**src/rtl/stopwatch_core.sv**
```systemverilog
// stopwatch_core: MM:SS BCD timekeeping core.
// Counts 1 Hz strobes while running, supports pause/resume, clear, and
// per-field adjust with a blink mask for the display multiplexer.
//
//   state     | meaning
//   ----------+----------------------------------------------------------
//   ST_RUN    | ONE_TICK advances MM:SS with carries, RUNNING = 1
//   ST_PAUSED | count frozen, PAUSE_PULSE resumes
//   ST_ADJUST | ADJ_TICK bumps the SEL field, BLINK_TICK toggles blink phase
module stopwatch_core #(
  parameter int MAX_MINUTES  = 59,
  parameter bit START_PAUSED = 1'b0
) (
  input  logic       M_CLK,
  input  logic       RST_N,
  input  logic       ONE_TICK,
  input  logic       BLINK_TICK,
  input  logic       ADJ_TICK,
  input  logic       PAUSE_PULSE,
  input  logic       CLEAR_PULSE,
  input  logic       ADJ,
  input  logic       SEL,
  output logic [3:0] MIN_TENS,
  output logic [3:0] MIN_ONES,
  output logic [3:0] SEC_TENS,
  output logic [3:0] SEC_ONES,
  output logic       RUNNING,
  output logic       BLANK_MIN,
  output logic       BLANK_SEC
);

  typedef enum logic [1:0] {
    ST_RUN    = 2'd0,
    ST_PAUSED = 2'd1,
    ST_ADJUST = 2'd2
  } state_e;

  localparam state_e     RESET_STATE = START_PAUSED ? ST_PAUSED : ST_RUN;
  localparam logic [3:0] MAX_MT      = 4'(MAX_MINUTES / 10);
  localparam logic [3:0] MAX_MO      = 4'(MAX_MINUTES % 10);

  state_e     state_q, state_d;
  state_e     saved_q, saved_d;
  logic       phase_q, phase_d;

  logic [3:0] min_tens_q, min_tens_d;
  logic [3:0] min_ones_q, min_ones_d;
  logic [3:0] sec_tens_q, sec_tens_d;
  logic [3:0] sec_ones_q, sec_ones_d;

  logic       running_q, running_d;
  logic       blank_min_q, blank_min_d;
  logic       blank_sec_q, blank_sec_d;

  // Field increment helpers: wrapped +1 for each field, shared by count and adjust
  logic [3:0] sec_inc_tens, sec_inc_ones;
  logic [3:0] min_inc_tens, min_inc_ones;
  logic       sec_wraps;

  // State, saved state and blink phase registers
  always_ff @(posedge M_CLK or negedge RST_N) begin
    if (!RST_N) begin
      state_q <= RESET_STATE;
      saved_q <= RESET_STATE;
      phase_q <= 1'b0;
    end else begin
      state_q <= state_d;
      saved_q <= saved_d;
      phase_q <= phase_d;
    end
  end

  // Next-state: ADJ dominates, PAUSE_PULSE only toggles RUN/PAUSED outside adjust
  always_comb begin
    state_d = state_q;
    saved_d = saved_q;
    unique case (state_q)
      ST_RUN, ST_PAUSED: begin
        if (ADJ) begin
          state_d = ST_ADJUST;
          saved_d = state_q;
        end else if (PAUSE_PULSE) begin
          state_d = (state_q == ST_RUN) ? ST_PAUSED : ST_RUN;
        end
      end
      ST_ADJUST: begin
        if (!ADJ) state_d = saved_q;
      end
      default: state_d = RESET_STATE;
    endcase
  end

  // Blink phase: cleared on any entry to or exit from adjust, toggled by BLINK_TICK inside it
  always_comb begin
    phase_d = phase_q;
    if ((state_q == ST_ADJUST) != (state_d == ST_ADJUST)) begin
      phase_d = 1'b0;
    end else if (state_q == ST_ADJUST && BLINK_TICK) begin
      phase_d = ~phase_q;
    end
  end

  // Seconds +1 with 59 -> 00 wrap; sec_wraps flags the carry into minutes
  always_comb begin
    sec_inc_tens = sec_tens_q;
    sec_inc_ones = sec_ones_q + 4'd1;
    sec_wraps    = 1'b0;
    if (sec_ones_q >= 4'd9) begin
      sec_inc_ones = 4'd0;
      if (sec_tens_q >= 4'd5) begin
        sec_inc_tens = 4'd0;
        sec_wraps    = 1'b1;
      end else begin
        sec_inc_tens = sec_tens_q + 4'd1;
      end
    end
  end

  // Minutes +1 with MAX_MINUTES -> 00 wrap
  always_comb begin
    min_inc_tens = min_tens_q;
    min_inc_ones = min_ones_q + 4'd1;
    if (min_tens_q == MAX_MT && min_ones_q == MAX_MO) begin
      min_inc_tens = 4'd0;
      min_inc_ones = 4'd0;
    end else if (min_ones_q >= 4'd9) begin
      min_inc_tens = min_tens_q + 4'd1;
      min_inc_ones = 4'd0;
    end
  end

  // Digit update: clear wins, then counting (RUN) or field adjust (ADJUST), judged on state_q
  always_comb begin
    min_tens_d = min_tens_q;
    min_ones_d = min_ones_q;
    sec_tens_d = sec_tens_q;
    sec_ones_d = sec_ones_q;
    if (CLEAR_PULSE) begin
      min_tens_d = 4'd0;
      min_ones_d = 4'd0;
      sec_tens_d = 4'd0;
      sec_ones_d = 4'd0;
    end else if (state_q == ST_RUN && ONE_TICK) begin
      sec_tens_d = sec_inc_tens;
      sec_ones_d = sec_inc_ones;
      if (sec_wraps) begin
        min_tens_d = min_inc_tens;
        min_ones_d = min_inc_ones;
      end
    end else if (state_q == ST_ADJUST && ADJ_TICK) begin
      if (SEL) begin
        sec_tens_d = sec_inc_tens;
        sec_ones_d = sec_inc_ones;
      end else begin
        min_tens_d = min_inc_tens;
        min_ones_d = min_inc_ones;
      end
    end
  end

  // Output decode from the next state so every output is a flop
  always_comb begin
    running_d   = (state_d == ST_RUN);
    blank_sec_d = phase_d & SEL;
    blank_min_d = phase_d & ~SEL;
  end

  // Digit registers
  always_ff @(posedge M_CLK or negedge RST_N) begin
    if (!RST_N) begin
      min_tens_q <= 4'd0;
      min_ones_q <= 4'd0;
      sec_tens_q <= 4'd0;
      sec_ones_q <= 4'd0;
    end else begin
      min_tens_q <= min_tens_d;
      min_ones_q <= min_ones_d;
      sec_tens_q <= sec_tens_d;
      sec_ones_q <= sec_ones_d;
    end
  end

  // Status output registers
  always_ff @(posedge M_CLK or negedge RST_N) begin
    if (!RST_N) begin
      running_q   <= (RESET_STATE == ST_RUN);
      blank_min_q <= 1'b0;
      blank_sec_q <= 1'b0;
    end else begin
      running_q   <= running_d;
      blank_min_q <= blank_min_d;
      blank_sec_q <= blank_sec_d;
    end
  end

  assign MIN_TENS  = min_tens_q;
  assign MIN_ONES  = min_ones_q;
  assign SEC_TENS  = sec_tens_q;
  assign SEC_ONES  = sec_ones_q;
  assign RUNNING   = running_q;
  assign BLANK_MIN = blank_min_q;
  assign BLANK_SEC = blank_sec_q;

endmodule

```
**config.mk**
```make
export PLATFORM = ihp-sg13g2
export DESIGN_NAME = stopwatch_core
export DESIGN_NICKNAME = d
export VERILOG_FILES = /design/src/rtl/stopwatch_core.sv
export SDC_FILE = /design/constraint.sdc
export NUM_CORES = 1
export LEC_CHECK = 0
export CORE_MARGIN = 20
export CORE_UTILIZATION = 50
export DETAILED_ROUTE_END_ITERATION = 16
export DONT_BUFFER_PORTS = 1
export GPL_TIMING_DRIVEN = 0
export PLACE_DENSITY = 0.75
export RECOVER_POWER = 25
export SYNTH_ARGS = -nofsm -noshare
export SYNTH_HDL_FRONTEND = slang
export SYNTH_SLANG_ARGS = --single-unit
```
**constraint.sdc**
```tcl
create_clock -name M_CLK -period 1.71 [get_ports M_CLK]
set_input_delay 0 -clock M_CLK [delete_from_list [all_inputs] [get_ports M_CLK]]
set_output_delay 0 -clock M_CLK [all_outputs]
set_load 0.05 [all_outputs]
```
==> results of run 1 <==
-- placed cells by master, fill, tap and decap left out --
| cell | n |
|---|---|
| dfrbpq_1 | 23 |
| o21ai_1 | 17 |
| nand2_1 | 13 |
| a21oi_1 | 12 |
| inv_1 | 11 |
| nand2b_1 | 10 |
| buf_1 | 10 |
| nor2_1 | 6 |
| or2_1 | 6 |
| buf_2 | 6 |
| nor2b_1 | 5 |
| dlygate4sd3_1 | 5 |
| a221oi_1 | 4 |
| nand3_1 | 4 |
| nor4_1 | 3 |
| or4_1 | 3 |
| nand3b_1 | 3 |
| a22oi_1 | 2 |
| and2_1 | 2 |
| a21o_1 | 2 |
| mux2_1 | 2 |
| nand4_1 | 2 |
| xor2_1 | 1 |
| nor3_2 | 1 |
| nor2b_2 | 1 |
| or3_1 | 1 |
| nor2_2 | 1 |
| nor3_1 | 1 |
| tielo | 1 |
-- layout make-up --
| type | instances | area (um2) | area share |
|---|---|---|---|
| buffer | 4 | 30.8 | 0.0128 |
| clock buffer | 5 | 45.4 | 0.0189 |
| clock inverter | 1 | 5.44 | 0.00227 |
| inverter | 10 | 54.4 | 0.0227 |
| multi-input combinational | 102 | 1000 | 0.416 |
| sequential | 23 | 1130 | 0.469 |
| tie | 1 | 7.26 | 0.00302 |
| timing repair buffer | 12 | 132 | 0.0551 |
-- synthesized netlist by cell type, drive strengths merged --
master  instances  area [um2]
a22oi           2        21.7
nand2          13        94.3
dfrbpq         23        1130
nand4           2        21.8
xor2            1        14.5
or4             3        43.5
tielo           1        7.26
nand3b          3        38.1
a221oi          4        58.1
nand2b         10        90.7
mux2            2        36.3
or2             6        54.4
nor3            2        25.4
a21o            2        25.4
nand3           4        36.3
and2            2        18.1
nor2            7        54.4
buf             4        30.8
o21ai          17         154
nor4            3        32.7
nor2b           6        58.1
a21oi          12         109
inv            10        54.4
or3             1        12.7
-- layer usage --
metal / up-vias / GRT usage / share of wire
Metal1: 540 / - / -
Metal4: 0 / 0 / 0.043
Metal5: - / 0 / 0
Metal2: 471 / 0.130 / 0.50
Metal3: 38 / 0.0810 / 0.46
-- worst max-delay path, stage by stage (launching register included) --
cell and delay, ns:
dfrbpq_1 0.36, nor3_2 0.17, nor2b_2 0.07, a221oi_1 0.25, buf_2 0.15, buf_1 0.17, or4_1 0.14, nand3_1 0.07
-- sequential cells by signal, indices dropped and copies added, names as in the netlist --
signal,count
MIN_ONES,4
MIN_TENS,4
SEC_ONES,4
SEC_TENS,3
saved_q,2
state_q,2
BLANK_MIN,1
BLANK_SEC,1
RUNNING,1
phase_q,1
-- metrics by stage --
stage                     hold slack [ns]  std cells
final                              0.0163        158
after global routing               0.0499        158
after CTS                         0.00989        154
after global placement             0.0551        140
after detailed placement           0.0584        143
after floorplan                    0.0528        140
-- logic make-up (layout without fill, tap and decap cells) --
kind of cell,count (synthesis),count (layout),share of synthesized area
buffers and inverters,14,32,0.0384
xor gates and xnor gates,1,1,0.00654
muxes,2,2,0.0164
other,1,1,0.00327
AOI/OAI and AO/OA,37,37,0.166
and+or+nand+nor,62,62,0.262
DFF,23,23,0.508
-- what timing repair did --
action / in CTS / in global routing
setup buffers: 0 / 0
endpoints found under the hold margin: 31 / 0
hold buffers: 5 / 0
-- where the power goes --
group          internal (mW)  total (mW)  switching [mW]
clock network         0.0602       0.168           0.108
registers              0.797       0.917           0.120
logic                 0.0635       0.138          0.0744
total                  0.920        1.22           0.303
-- worst paths after layout --
check                           slack, ns           to         from
worst min-delay path                 0.02      phase_q   BLINK_TICK
max in group asynchronous            0.95  SEC_ONES[0]        RST_N
worst min register to register       0.29   saved_q[1]   saved_q[1]
worst max register to register       0.21  MIN_ONES[2]  SEC_ONES[1]
min in group asynchronous            0.45   state_q[0]        RST_N
worst max-delay path                 0.21  MIN_ONES[2]  SEC_ONES[1]
==> results by group, run 1 <==
Critical path
  • Worst r2r path cells: 7
  • Arrival time at the worst endpoint: 1.59 ns
  • Startpoint types: flop
  • Crit path capture type: flop
  • Critical path peak fanout: 8
  • Worst Path Required: 1.80 ns
  • Critical path class: flop to flop

STA
  • Final Hold Viols: 0
  • Setup Skew: 0.0106 ns
  • RSZ-0062 raised after global routing: false
  • Max-fanout violation count: 0
  • Actual slew at the worst max-slew pin: 0.357 ns
  • Crit path time final: 1.50 ns
  • Final setup fails: 0
  • Final setup TNS: 0 ns
  • Max Slew Vio Count: 0
  • Max Fclk: 666 MHz
  • Final period utilization: 0.878
  • Final setup margin: 0.208 ns
  • Slew headroom: 0.858

Final layout
  • Final layout net count: 168
  • Number of diodes: 0
  • Area delta synth->final: 8.26%
  • Final Util: 0.600
  • Post-route cell area: 0.00240 mm2
  • Fill count: 217
  • Layout cell share with drive strength beyond 1: 0.0570

Placed design
  • Pre-CTS setup slack: 0.219 ns
  • Total placed instance area: 0.00224 mm2
  • HPWL Detailed: 2.98 mm
  • Number of port buffers: 0
  • Routability cong.: 0.498

Route
  • Residual DRC: 0
  • Metal4 WL: 174 um
  • Antenna Violating Nets Remaining: 0
  • Drt wl/cell: 25.6 um
  • Vias: 1049
  • WL Metal2: 2.02 mm
  • Pre-antenna DRT Iters: 4
  • Final WL: 4.05 mm
  • DRT iter0 DRCs: 51
  • Metal3 WL post-DR: 1.85 mm
  • Vias/cell: 6.64

Floorplan
  • Initial core utilization: 0.554
  • I/O pin cnt: 28
  • Tap cells: 0
  • Die area: 0.0114 mm2
  • Horiz. Die Dim: 107 um
  • Chip height: 107 um
  • Core box area: 0.00401 mm2
  • Rows: 16

Worst hold path
  • HP Class: primary input to flop
  • Hold Path Depth: 3

Pwr
  • Peak VDD IR: 7710 uV
  • Total power: 1.22 mW
  • Pwr Density: 509 mW/mm2
  • Leak Pwr: 109 nW

Global routing
  • GRT Total Usage: 0.0512
  • First-pass GRT wire length: 6.19 mm
  • Number of global-route vias before repair: 966
  • Pin count of the biggest net entering global routing: 24
  • Grt ovf: 0
  • Initial antenna violation count: 0

Yosys
  • Post-synth net total: 149
  • Synthesized area: 0.00222 mm2
  • Syn Inst Count: 140
  • Register area share after synthesis: 0.508
  • Mapped Avg Cell Area: 15.9 um2
  • Yosys reg bits: 23
  • Post-synth cell types: 28
  • Ys Warns: 1

CTS
  • Post-cts sizing count: 0
  • CTS tree: done
  • CTS root buf: buf_2
  • Clock latency on the worst-skew pair: 0.20 ns
  • CTS max path bufs: 2
  • Num CTS Buffers: 5
  • H-tree Lvls: 2
  • CTS sink count: 23
  • Clock Pin Slew Worst Setup and Hold Paths: 0.07 ns

Outcome
  • Status: complete, no violations

Run
  • Maximum Capacitance Violations: 0
No activity file was read; power rests on OpenSTA's default activity.
==> inputs of run 2 (changes only) <==
PLACE_DENSITY = 0.77   (was 0.75)
clock period = 1.3 ns   (was 1.71 ns; I/O delays follow)
==> run 2 against run 1 <==
  * Sequential share of layout area decreased by 0.54 points
  * Die area stayed put
  * Total power grew 33%
  * Register-to-register slack got worse by 0.13 ns
  * Critical path depth fell by 1
  * Clock power up 33%
==> results by group, run 2 (synthesis gave the netlist of run 1 again) <==
Outcome
  • Status: complete, no violations

STA
  • Final setup fails: 0
  • Final setup TNS: 0 ns
  • Final Hold Viols: 0
  • Slew headroom: 0.871
  • Max-fanout violation count: 0
  • Actual slew at the worst max-slew pin: 0.324 ns
  • Crit path time final: 1.22 ns
  • Final period utilization: 0.937
  • Max Slew Vio Count: 0
  • Setup Skew: 0.0111 ns
  • Max Fclk: 821 MHz

CTS
  • Num CTS Buffers: 5
  • H-tree Lvls: 2
  • CTS max path bufs: 2
  • CTS tree: done
  • Clock Pin Slew Worst Setup and Hold Paths: 0.07 ns
  • Clock latency on the worst-skew pair: 0.20 ns
  • CTS sink count: 23
  • CTS root buf: buf_2

Pwr
  • Leak Pwr: 108 nW
  • Peak VDD IR: 6160 uV
  • Total power: 1.63 mW
  • Pwr Density: 659 mW/mm2

Floorplan
  • Horiz. Die Dim: 107 um
  • Core box area: 0.00401 mm2
  • Die area: 0.0114 mm2
  • I/O pin cnt: 28
  • Rows: 16
  • Initial core utilization: 0.554
  • Tap cells: 0
  • Chip height: 107 um

Worst hold path
  • HP Class: primary input to flop

Route
  • Drt wl/cell: 26.5 um
  • Metal3 WL post-DR: 1.85 mm
  • Vias: 1105
  • Vias/cell: 6.82
  • Pre-antenna DRT Iters: 4
  • Final WL: 4.29 mm
  • Antenna Violating Nets Remaining: 0
  • Metal4 WL: 252 um
  • Residual DRC: 0
  • DRT iter0 DRCs: 83
  • WL Metal2: 2.19 mm

Placed design
  • Number of port buffers: 0
  • Routability cong.: 0.501
  • HPWL Detailed: 2.96 mm

Global routing
  • Number of global-route vias before repair: 954
  • First-pass GRT wire length: 6.31 mm
  • Pin count of the biggest net entering global routing: 24
  • Grt ovf: 0
  • Initial antenna violation count: 0
  • GRT Total Usage: 0.0526

Critical path
  • CP cell instances: nand2b_1 > nor4_2 > a221oi_1 > buf_1 > or4_1 > o21ai_1
  • Worst Path Required: 1.38 ns
  • Critical path peak fanout: 6
  • Worst path max stage delay: 0.30 ns
  • Worst path slowest cell: dfrbpq_2
  • Startpoint types: flop
  • Crit path capture type: flop
  • Arrival time at the worst endpoint: 1.30 ns
  • Critical path class: flop to flop

Final layout
  • Layout cell share with drive strength beyond 1: 0.136
  • Commonest non-fill, non-tap cell in the layout: o21ai_1
  • Area delta synth->final: 11.3%
  • Number of diodes: 0
  • Final layout net count: 172
  • Most frequent cells in the layout: o21ai_1, dfrbpq_1, nand2_1, buf_1, a21oi_1

Run
  • Maximum Capacitance Violations: 0
==> run 2: worst paths after layout <==
check                      cells after the start        start  slack (ns)     endpoint
max                                            6  SEC_TENS[2]        0.08  MIN_TENS[2]
max in group asynchronous                      3        RST_N        0.56  SEC_TENS[0]
max reg2reg                                    6  SEC_TENS[2]        0.08  MIN_TENS[2]
min in group asynchronous                      2        RST_N        0.43  SEC_TENS[1]
min reg2reg                                    2   saved_q[1]        0.30   saved_q[1]
min                                            3  PAUSE_PULSE        0.03   state_q[0]
==> run 2: power by group <==
group          switching, mW  internal, mW
Combinational          0.106        0.0871
Sequential             0.155          1.05
Clock                  0.145        0.0793
Total                  0.407          1.22
==> run 2: worst max-delay path: cells and delay by family, from the launching register on <==
family	cells	cell delay (ns)
flops	1	0.30
buf+inv	1	0.11
simple gates	3	0.46
compound gates	2	0.23
==> run 2: what timing repair did <==
action,4_1_cts,5_1_grt
gates cloned,0,0
setup buffers,1,4
endpoints found under the setup margin,7,9
hold buffers,4,0
endpoints found under the hold margin,31,0
pin swaps,1,4
gates resized for setup,8,7
==> run 2: per-layer routing <==
| metal | vias to the layer above | track usage | part of all wire |
|---|---|---|---|
| Metal5 | - | 0 | 0 |
| Metal1 | 548 | - | - |
| Metal3 | 50 | 0.0806 | 0.43 |
| Metal4 | 0 | 0 | 0.059 |
| Metal2 | 507 | 0.137 | 0.51 |
==> run 2: through the flow <==
stage          cell area [um2]  setup WS, ns  instances   util  hold WS (ns)
6_report                  2470        0.0823        162  0.616        0.0303
5_1_grt                   2470       -0.0240        162  0.616        0.0213
3_3_place_gp              2220       -0.0364        140  0.554        0.0550
2_1_floorplan             2220        0.0912        140      -        0.0528
3_5_place_dp              2240        -0.199        143  0.559        0.0563
4_1_cts                   2380        0.0247        154  0.594       0.00426
==> run 2: final cells by class <==
class	instances	area, um2
Fill cell	209	1540
Sequential cell	23	1140
Multi-Input combinational cell	102	1010
Timing Repair Buffer	16	171
Inverter	10	54.4
Clock buffer	5	45.4
Buffer	4	30.8
Tie cell	1	7.26
Clock inverter	1	5.44
==> inputs of run 3 (changes only) <==
CORE_MARGIN = unset   (was 20)
TNS_END_PERCENT = 20   (was unset)
==> run 3 against run 2 <==
  * Register-to-register slack got worse by 0.03 ns
  * Sequential cell count unchanged
  * Critical endpoint is now MIN_TENS[1]
  * Critical path depth is the same
  * Via count decreased by 6.6%
  * Worst hold slack gained 0.00063 ns
  * Non-clock buffer count fell by 2
  * Combinational power is 3% lower
  * Utilization decreased by 3.9 points
  * Cell area is 0.51% lower
==> results by group, run 3 (synthesis gave the netlist of run 1 again) <==
Outcome
  • Status: complete, no violations

Critical path
  • CP top delay family: simple AND/OR/NAND/NOR gates
  • Startpoint types: flop
  • Crit path capture type: flop
  • Critical path peak fanout: 6
  • Worst path max stage delay: 0.30 ns
  • Worst r2r path cells: 6
  • FF-to-FF Start: SEC_TENS[2]
  • Critical path class: flop to flop
  • FF-to-FF setup slack: 0.05 ns
  • Arrival time at the worst endpoint: 1.32 ns
  • Worst Path Required: 1.38 ns
  • CP bufs+invs: 1
  • CP cell instances: nand2b_1 > nor4_2 > a221oi_1 > buf_2 > or4_1 > o21ai_1
  • Worst R2R End: MIN_TENS[1]
  • Worst path slowest cell: dfrbpq_2
  • Crit path launch: SEC_TENS[2]

Floorplan
  • Horiz. Die Dim: 102 um
  • Rows: 17
  • Die area: 0.0103 mm2
  • Chip height: 102 um
  • I/O pin cnt: 28
  • Core box area: 0.00426 mm2
  • Initial core utilization: 0.521
  • Tap cells: 0

CTS
  • CTS root buf: buf_2
  • CTS sink count: 23
  • Clock Pin Slew Worst Setup and Hold Paths: 0.07 ns
  • Clock latency on the worst-skew pair: 0.20 ns
  • Num CTS Buffers: 5
  • CTS tree: done
  • H-tree Lvls: 2
  • CTS max path bufs: 2

STA
  • Final setup fails: 0
  • Crit path time final: 1.25 ns
  • Final setup margin: 0.0528 ns
  • Actual slew at the worst max-slew pin: 0.326 ns
  • Slew headroom: 0.870
  • Max-fanout violation count: 0
  • RSZ-0062 raised after global routing: true
  • Final period utilization: 0.959
  • Setup Skew: 0.00704 ns
  • Max Slew Vio Count: 0
  • Final setup TNS: 0 ns
  • Final Hold Viols: 0
  • Max Fclk: 802 MHz

Placed design
  • Pre-CTS setup slack: -0.220 ns
  • HPWL Detailed: 2.94 mm
  • Number of port buffers: 0
  • Placed Cells: 143
  • Total placed instance area: 0.00224 mm2
  • Routability cong.: 0.513

Final layout
  • Commonest non-fill, non-tap cell in the layout: o21ai_1
  • Most frequent cells in the layout: o21ai_1, dfrbpq_1, nand2_1, a21oi_1
  • Area delta synth->final: 10.7%
  • Number of diodes: 0
  • Layout cell share with drive strength beyond 1: 0.131
  • Post-route cell area: 0.00246 mm2
  • Non-Filler Instances: 160
  • Final layout net count: 170

Global routing
  • GRT Total Usage: 0.0551
  • Grt ovf: 0
  • Number of global-route vias before repair: 974
  • First-pass GRT wire length: 6.28 mm
  • Initial antenna violation count: 0
  • Pin count of the biggest net entering global routing: 24

Route
  • Final WL: 3.99 mm
  • Residual DRC: 0
  • Drt wl/cell: 25.0 um
  • Pre-antenna DRT Iters: 4
  • DRT iter0 DRCs: 57
  • Vias: 1032
  • Vias/cell: 6.45
  • Antenna Violating Nets Remaining: 0

Pwr
  • Internal power: 1.22 mW
  • Sw Share: 0.248
  • Clock Power Share: 0.137
  • Sequential Power Share: 0.747
  • Pwr Density: 659 mW/mm2
  • Leak Pwr: 121 nW
  • Peak VDD IR: 3350 uV
  • Switching power: 401 uW
  • Logic pwr share: 0.116

Worst hold path
  • HP Start: BLINK_TICK
  • Hold Path Depth: 3
  • Hold endpoint: phase_q
  • HP Class: primary input to flop

Run
  • Maximum Capacitance Violations: 0
==> run 3: timing repair <==
item	4_1_cts	5_1_grt
gates resized for setup	8	6
pin swaps	1	7
hold endpoints to repair	31	0
endpoints found under the setup margin	6	6
setup buffers	2	2
hold buffers	4	0
==> run 3: cell type report <==
cell class	instances	area, um2
Fill cell	241	1800
Sequential cell	23	1140
Multi-Input combinational cell	102	1020
Timing Repair Buffer	14	156
Inverter	10	54.4
Clock buffer	5	45.4
Buffer	4	30.8
Tie cell	1	7.26
Clock inverter	1	5.44
==> run 3: worst max path at each step <==
stage | cells after the start | end | slack, ns
after floorplan | 6 | MIN_ONES[2] | 0.09
after global placement | 6 | MIN_ONES[2] | -0.04
after detailed placement | 7 | MIN_ONES[2] | -0.22
after CTS | 7 | MIN_ONES[2] | 0.02
after global routing | 6 | MIN_TENS[1] | -0.06
final | 6 | MIN_TENS[1] | 0.05
==> run 3: worst min-delay path, cell delays in order <==
cell and delay [ns]:
nand2_1 0.04, o21ai_1 0.05, a221oi_1 0.10
==> run 3: power groups by stage <==
stage	sequential [mW]	clock (mW)	combinational [mW]
after floorplan	1.20	0	0.131
after global placement	1.22	0	0.149
after detailed placement	1.23	0	0.158
after CTS	1.21	0.231	0.179
after global routing	1.22	0.257	0.210
final	1.21	0.222	0.188
==> run 3: through the flow <==
step                hold WS, ns  total power, mW  utilization
floorplan                0.0528             1.33            -
global placement         0.0553             1.37        0.521
detailed placement       0.0572             1.38        0.526
CTS                      0.0159             1.62        0.561
global route           -0.00307             1.69        0.577
finish                   0.0309             1.62        0.577
==> run 3: metal layers <==
| metal | part of all wire | wire (um) | GRT usage |
|---|---|---|---|
| Metal5 | 0 | 0 | 0 |
| Metal4 | 0.032 | 129 | 0.00282 |
| Metal3 | 0.44 | 1750 | 0.0857 |
| Metal2 | 0.53 | 2110 | 0.140 |
